**src/rtl/weighted_sum_ctrl.sv**
```systemverilog
// rtl/weighted_sum_ctrl.sv - sequences a MAC array to compute R = sum w[k]*X[k]
// Optional abort port and MAC clear enabled by defining WSUM_ABORT_EN.
module weighted_sum_ctrl #(
    parameter int LENGTH      = 5,
    parameter int NUM_VEC     = 11,
    parameter int MAC_LATENCY = 4,
    parameter int IDX_W       = 4
) (
    input  logic                   clk,
    input  logic                   rst,
    input  logic                   start,
    output logic                   busy,
    output logic                   rd_en,
    output logic [IDX_W-1:0]       rd_idx,
    input  logic [31:0]            w_in,
    input  logic [32*LENGTH-1:0]   x_in,
    output logic                   mac_ce,
    output logic                   mac_sclr,
    output logic [31:0]            mac_w,
    output logic [32*LENGTH-1:0]   mac_X,
    output logic [64*LENGTH-1:0]   mac_Y,
    input  logic [64*LENGTH-1:0]   p_in,
    output logic [64*LENGTH-1:0]   result,
    output logic                   result_valid,
    input  logic                   result_ready
`ifdef WSUM_ABORT_EN
    ,
    input  logic                   abort
`endif
);

    localparam int CNT_W = (MAC_LATENCY > 1) ? $clog2(MAC_LATENCY) : 1;
    localparam logic [CNT_W-1:0] LAST_CNT = CNT_W'(MAC_LATENCY - 1);
    localparam logic [IDX_W-1:0] LAST_K   = IDX_W'(NUM_VEC - 1);

    typedef enum logic [2:0] {
        IDLE  = 3'd0,
        FETCH = 3'd1,
        ISSUE = 3'd2,
        WAIT  = 3'd3,
        DONE  = 3'd4
    } state_t;

    state_t           state;
    logic [IDX_W-1:0] k;
    logic [CNT_W-1:0] cnt;

`ifndef WSUM_ABORT_EN
    assign mac_sclr = 1'b0;
`endif

    always_ff @(posedge clk or posedge rst) begin
        if (rst) begin
            state        <= IDLE;
            k            <= '0;
            cnt          <= '0;
            busy         <= 1'b0;
            rd_en        <= 1'b0;
            rd_idx       <= '0;
            mac_ce       <= 1'b0;
            mac_w        <= '0;
            mac_X        <= '0;
            mac_Y        <= '0;
            result       <= '0;
            result_valid <= 1'b0;
`ifdef WSUM_ABORT_EN
            mac_sclr     <= 1'b0;
`endif
        end else begin
`ifdef WSUM_ABORT_EN
            mac_sclr <= 1'b0;
            // Abort wins over every other transition; result keeps its last value.
            if (abort && state != IDLE) begin
                state        <= IDLE;
                busy         <= 1'b0;
                rd_en        <= 1'b0;
                mac_ce       <= 1'b0;
                result_valid <= 1'b0;
                mac_sclr     <= 1'b1;
            end else
`endif
            case (state)
                IDLE: begin
                    if (start) begin
                        state  <= FETCH;
                        k      <= '0;
                        rd_idx <= '0;
                        rd_en  <= 1'b1;
                        busy   <= 1'b1;
                    end
                end
                FETCH: begin
                    rd_en <= 1'b0;
                    state <= ISSUE;
                end
                ISSUE: begin
                    // First term starts the chain from zero; later terms add the previous P.
                    mac_w  <= w_in;
                    mac_X  <= x_in;
                    mac_Y  <= (k == '0) ? '0 : p_in;
                    cnt    <= '0;
                    mac_ce <= 1'b1;
                    state  <= WAIT;
                end
                WAIT: begin
                    if (cnt == LAST_CNT) begin
                        mac_ce <= 1'b0;
                        if (k == LAST_K) begin
                            result       <= p_in;
                            result_valid <= 1'b1;
                            state        <= DONE;
                        end else begin
                            k      <= k + 1'b1;
                            rd_idx <= k + 1'b1;
                            rd_en  <= 1'b1;
                            state  <= FETCH;
                        end
                    end else begin
                        cnt <= cnt + 1'b1;
                    end
                end
                DONE: begin
                    if (result_ready) begin
                        result_valid <= 1'b0;
                        busy         <= 1'b0;
                        state        <= IDLE;
                    end
                end
                default: state <= IDLE;
            endcase
        end
    end

endmodule

```
**config.mk**
```make
export PLATFORM = asap7
export DESIGN_NAME = weighted_sum_ctrl
export DESIGN_NICKNAME = d
export VERILOG_FILES = /design/src/rtl/weighted_sum_ctrl.sv
export SDC_FILE = /design/constraint.sdc
export NUM_CORES = 2
export LEC_CHECK = 0
export BUFFER_PORTS_ARGS = -buffer_cell BUFx4_ASAP7_75t_R
export CAP_MARGIN = 20
export CORE_AREA = 1.2 1.2 45.8 46
export CORNER = BC
export DETAILED_ROUTE_END_ITERATION = 10
export DIE_AREA = 0 0 47 47.2
export MAX_ROUTING_LAYER = M5
export PLACE_DENSITY = 0.46
export SLEW_MARGIN = 20
export SYNTH_ARGS = -nofsm -noshare
export SYNTH_HDL_FRONTEND = slang
export SYNTH_SLANG_ARGS = --single-unit
```
**constraint.sdc**
```tcl
# times in ps, capacitances in fF
create_clock -name clk -period 1640 [get_ports clk]
set_input_delay 164 -clock clk [delete_from_list [all_inputs] [get_ports clk]]
set_output_delay 164 -clock clk [all_outputs]
set_load 0.5 [all_outputs]
```
== Yosys cells after proc, flatten, opt, wreduce, memory -nomap -nowiden ==
Index checks and enable logic that the tools add are counted.

* Add/sub/neg operators: 2
* Equality and inequality tests: 12
* Multiplexer cells: 23
* Reduce and logical (&&, ||, !) cells: 15

{| class="wikitable"
|+ Operators by type and width
! operator !! number
|-
| 320-bit two-way mux || 1
|-
| 3-bit one-hot mux with 5 select lines || 1
|-
| 3-bit two-way mux || 4
|-
| 4-bit two-way mux || 3
|-
| 2-bit inequality test (second input constant) || 6
|-
| 4-bit AND reduction || 3
|-
| 3-bit AND reduction || 3
|-
| 4-bit one-hot mux with 2 select lines || 1
|-
| 2-bit nonzero test || 4
|-
| 1-bit two-way mux || 7
|-
| 3-bit by 2-bit == test with 1-bit output (second input constant) || 2
|-
| 1-bit one-hot mux with 2 select lines || 3
|-
| 4-bit by 1-bit adder with 4-bit output (second input constant) || 1
|-
| 4-bit == test (second input constant) || 1
|-
| 4-bit zero test || 1
|-
| 2-bit one-hot mux with 2 select lines || 1
|-
| 2-bit AND reduction || 2
|-
| 3-bit by 1-bit == test with 1-bit output (second input constant) || 1
|-
| 3-bit == test (second input constant) || 1
|-
| 3-bit zero test || 1
|-
| 1-bit one-hot mux with 3 select lines || 1
|-
| 3-bit nonzero test || 1
|-
| 2-bit by 1-bit adder with 2-bit output (second input constant) || 1
|-
| 2-bit == test (second input constant) || 1
|-
| 2-bit two-way mux || 1
|}

* Register bits: 845
* Input bits: 516
* Output and inout bits: 841
* Logic and storage cells: 63

== Logic depth before layout (Yosys ltp) ==
* Depth after elaboration: 4
* Mapped depth: 9
* Gate-level depth less buffers: 4

== Worst setup path before layout ==
Ideal clock, no wire load.

* Kind: input to register
* Start point: input start
* End point: register k[2]
* Setup time: 14.7 ps
* Arrival: 219.5 ps
* Required time: 1625.3 ps
* Setup slack: 1405.7 ps
* Stages on the path: 4
* Buffers on the path: 0
* Cells stage by stage: INVx1 -> OR2x2 -> AO221x1 -> AO21x1

* Cells in the longest elaborated chain, start to end: 2

{| class="wikitable"
|+ Ends and longest elaborated chain
! element !! line !! text
|-
| start, declared || 11 || <nowiki>input logic start,</nowiki>
|-
| 2-bit inequality test (no line) || - ||
|-
| 4-bit AND reduction (no line) || - ||
|-
| end signal, assigned || 113 || <nowiki>k <= k + 1'b1;</nowiki>
|-
| end, declared || 45 || <nowiki>logic [IDX_W-1:0] k;</nowiki>
|}

Every way passes these cells.
A chain may end at the register's enable or synchronous reset.

== Worst setup path after layout ==
* Start point: register state[2]
* End point: register mac_Y[293]

* Cells in the longest elaborated chain, start to end: 1

{| class="wikitable"
|+ Ends and longest elaborated chain
! element !! line !! text
|-
| start, declared || 44 || <nowiki>state_t state;</nowiki>
|-
| start signal, assigned || 54 || <nowiki>state <= IDLE;</nowiki>
|-
| start signal, assigned || 85 || <nowiki>state <= FETCH;</nowiki>
|-
| start signal, assigned || 94 || <nowiki>state <= ISSUE;</nowiki>
|-
| 3-bit by 2-bit == test with 1-bit output || 82 || <nowiki>case (state)</nowiki>
|-
| end signal, assigned || 100 || <nowiki>mac_Y <= (k == '0) ? '0 : p_in;</nowiki>
|-
| end, declared || 21 || <nowiki>output logic [64*LENGTH-1:0] mac_Y,</nowiki>
|}

Every way passes these cells.

==> results.toml <==
[run_status]
run_status = "complete, no violations"

[logic_synthesis]
ys_ff_latch = 845
synth.lib_cells_used.distinct = 29
synth.cell_area_um2 = 523
yosysWarnings = 1
synth-seq-area-share_pct = 61.2
synth_top_area_cell = "DFFASRHQNx1_ASAP7_75t_R"
yosys.area.top_type_share_pct = 61.2
synth-async-reset-ratio_pct = 100
synth_cells = 3287
postSynthAreaPerCell_um2 = 0.159
synthTopCellsByArea = "DFFASRHQNx1_ASAP7_75t_R 61%, OA21x2_ASAP7_75t_R 10%, NAND2x1_ASAP7_75t_R 8.7%, AO22x1_ASAP7_75t_R 8.0%, INVx1_ASAP7_75t_R 7.1%"
synth.top_cells.by_count = "846 x INVx1_ASAP7_75t_R, 845 x DFFASRHQNx1_ASAP7_75t_R, 519 x NAND2x1_ASAP7_75t_R"
yosys.cell_count.top_type = "INVx1_ASAP7_75t_R"
ys.flop_type = "DFFASRHQNx1_ASAP7_75t_R"

[detailed_routing]
detail_route.first_pass.iterations = 5
postRouteWirelength_mm = 19.4
final_antenna_net_count = 0
wire_length_per_cell_after_detailed_routing_um = 3.33
drt-initial-drc-count = 810
drc = 0
route.detailed.vias_per_inst = 6.72
route.vias.total = 39191

[worst_setup_path]
critical-path-slowest-cell = "BUFx3_ASAP7_75t_R"
crit_path_cell_trace = "INVx2 -> OR3x4 -> BUFx6f -> BUFx16f -> BUFx3 -> AO22x1"
cell_type_group_with_the_largest_total_delay_on_the_critical_path = "buffers and inverters"
required_ps = 1704
cp-end-kind = "flip-flop"
crit_path_start_kind = "flip-flop"
timing.critical_path.fanout_max = 94
worstPathBufferInverterCount = 4
path_class = "reg -> reg"
r2r-start = "state[2]"
critPathArrivalTime_ps = 548
timing.critical_path.from = "state[2]"
cp_slowest_stage_delay_ps = 75

[layout]
fraction_of_layout_cells_with_a_size_suffix_above_1_pct = 37.0
layout.area.seq_um2 = 320
instances_no_fill = 5828
multi_input_comb_area_um2 = 145
nets = 5899
antennaDiodeCount = 0
fillerInstances = 9718
syn_to_final_growth_pct = 38.0

[cts]
tritoncts = "done"
cts_hold_buffers = 0
cts-root-to-sink-buffers = 3
tritoncts_num_sinks = 845
cts-htree-levels = 2
post_cts.resized_instances = 0
clock_tree.root_cell = "BUFx16f_ASAP7_75t_R"
clock_slew_seen_by_the_registers_of_the_worst_setup_and_hold_paths_ps = 13
cts_setup_buffers = 0
clk-insertion-delay-late_ps = 75
numCtsBuffers = 47

[place]
dp_cells = 5738
gp_routability_congestion = 0.647
setup_slack_after_placement_ps = 1183
post-dp-hpwl_mm = 14.8
port-buffer-count = 1355

[floorplan]
ios = 1357
starting_utilization_of_the_core_area_pct = 26.4
design.core.area_um2 = 1980
dieHeight_um = 47.2
fp-row-count = 165
die_width_um = 47
floorplan.die_area_um2 = 2220

[global_routing]
grtUsagem2_pct = 20.7
grt_remaining_overflow = 0
grt_pass1_wl_mm = 26.1
grt_max_degree = 141
globalRoutem3Util_pct = 17.2
gr-usage-all-layers_pct = 13.1
grt_pass1_vias = 33996
busiest_layer = "M2"
groute.layer.m4.usage_pct = 7.64

[sta]
timing.hold.ws_ps = 41.6
fmax_mhz = 2070
hold_viol_final = 0
timing.setup.tns_ps = 0
max_slew_margin_pct = 19.7
timing.final.crit_share_pct = 29.5
clock-skew-final_ps = 9.07
min_tclk_post_route_ps = 484
rsz0062_at_grt = "false"
setup-violations-final = 0
worst_tran_pin_value_ps = 257
final_critical_path_setup_slack_ps = 1156
maxSlewViolCount = 0

[power_and_ir_drop]
p_comb_share_pct = 43.5
internal-power_w = 0.00276
p_clk_share_pct = 19.1
switching_share_pct = 29.1
pwr-share-seq_pct = 37.3
power.switching_w = 0.00114
power-per-cell-area_nw_per_um2 = 5400
power_leakage_nw = 338
max-vdd-ir-drop_mv = 1.77

[worst_hold_path]
min_from = "busy"
hold_path.class = "reg -> reg"

[job]
drv_cap = 0
## cells by family (layout without fill, tap and decap cells)
family / after synthesis / count (layout) / synth area share (%)
AO/OA/AOI/OAI: 854 / 854 / 18.5
flip-flops: 845 / 845 / 61.2
other: 2 / 846 / 0.0167
buffers and inverters: 1039 / 2323 / 11.1
AND/OR/NAND/NOR: 547 / 547 / 9.17
## registers in the layout (all words and copies together) (netlist names)
register      flops
result          320
mac_X           160
k                 4
mac_ce            1
rd_en             1
mac_w            32
busy              1
mac_Y           320
result_valid      1
state             3
cnt               2
## area by class of cell
class	count	area share (%)
Clock buffer	76	3.51
Clock inverter	5	0.0565
Inverter	847	5.14
Multi-Input combinational cell	1401	20.1
Sequential cell	845	44.4
Tap cell	413	1.67
Tie cell	846	5.12
Timing Repair Buffer	1395	20.1
## per-stage QoR
stage          total power [W]  utilization [%]  instance area [um2]
6_report               0.00390             36.4                  722
5_1_grt                0.00404             36.4                  722
4_1_cts                0.00393             36.2                  719
3_5_place_dp           0.00318             34.9                  694
3_3_place_gp           0.00318             34.9                  693
2_1_floorplan          0.00233                -                  560
## power groups by stage
stage	Combinational (W)	Sequential, W	Clock [W]
2_1_floorplan	0.000854	0.00147	0
3_3_place_gp	0.00171	0.00147	0
3_5_place_dp	0.00171	0.00147	0
4_1_cts	0.00172	0.00146	0.000756
5_1_grt	0.00179	0.00147	0.000778
6_report	0.00170	0.00145	0.000746
## path summary, 6_finish.rpt
kind | to | slack (ps) | cells after the start
worst max-delay path | mac_Y[293] | 1156 | 6
worst max register to register | mac_Y[293] | 1156 | 6
worst min register to register | busy | 42 | 1
max in group asynchronous | mac_Y[269] | 1175 | 6
min in group asynchronous | mac_Y[121] | 102 | 2
worst min-delay path | busy | 42 | 1
## per-layer routing
layer / wire length, um / vias up
M7: 0 / -
M6: 0 / 0
M5: 1730 / 0
M4: 3140 / 858
M3: 7830 / 2734
M2: 6710 / 22193
M1: - / 13406
## cells in the final DEF, fill, tap and decap left out, types with 4 or more instances in the layout
cell and n:
TIEHIx1_ASAP7_75t_R 845, INVx1_ASAP7_75t_R 845, BUFx6f_ASAP7_75t_R 13, BUFx16f_ASAP7_75t_R 16
NAND2x1_ASAP7_75t_R 519, DFFASRHQNx1_ASAP7_75t_R 845, OA21x2_ASAP7_75t_R 515, AND3x1_ASAP7_75t_R 4
BUFx3_ASAP7_75t_R 16, OR3x1_ASAP7_75t_R 4, BUFx8_ASAP7_75t_R 12, BUFx24_ASAP7_75t_R 44
OR2x2_ASAP7_75t_R 5, BUFx2_ASAP7_75t_R 7, BUFx12_ASAP7_75t_R 8, AO22x1_ASAP7_75t_R 320
BUFx4_ASAP7_75t_R 1355, AO21x1_ASAP7_75t_R 10
(Power assumes the default switching activity.)
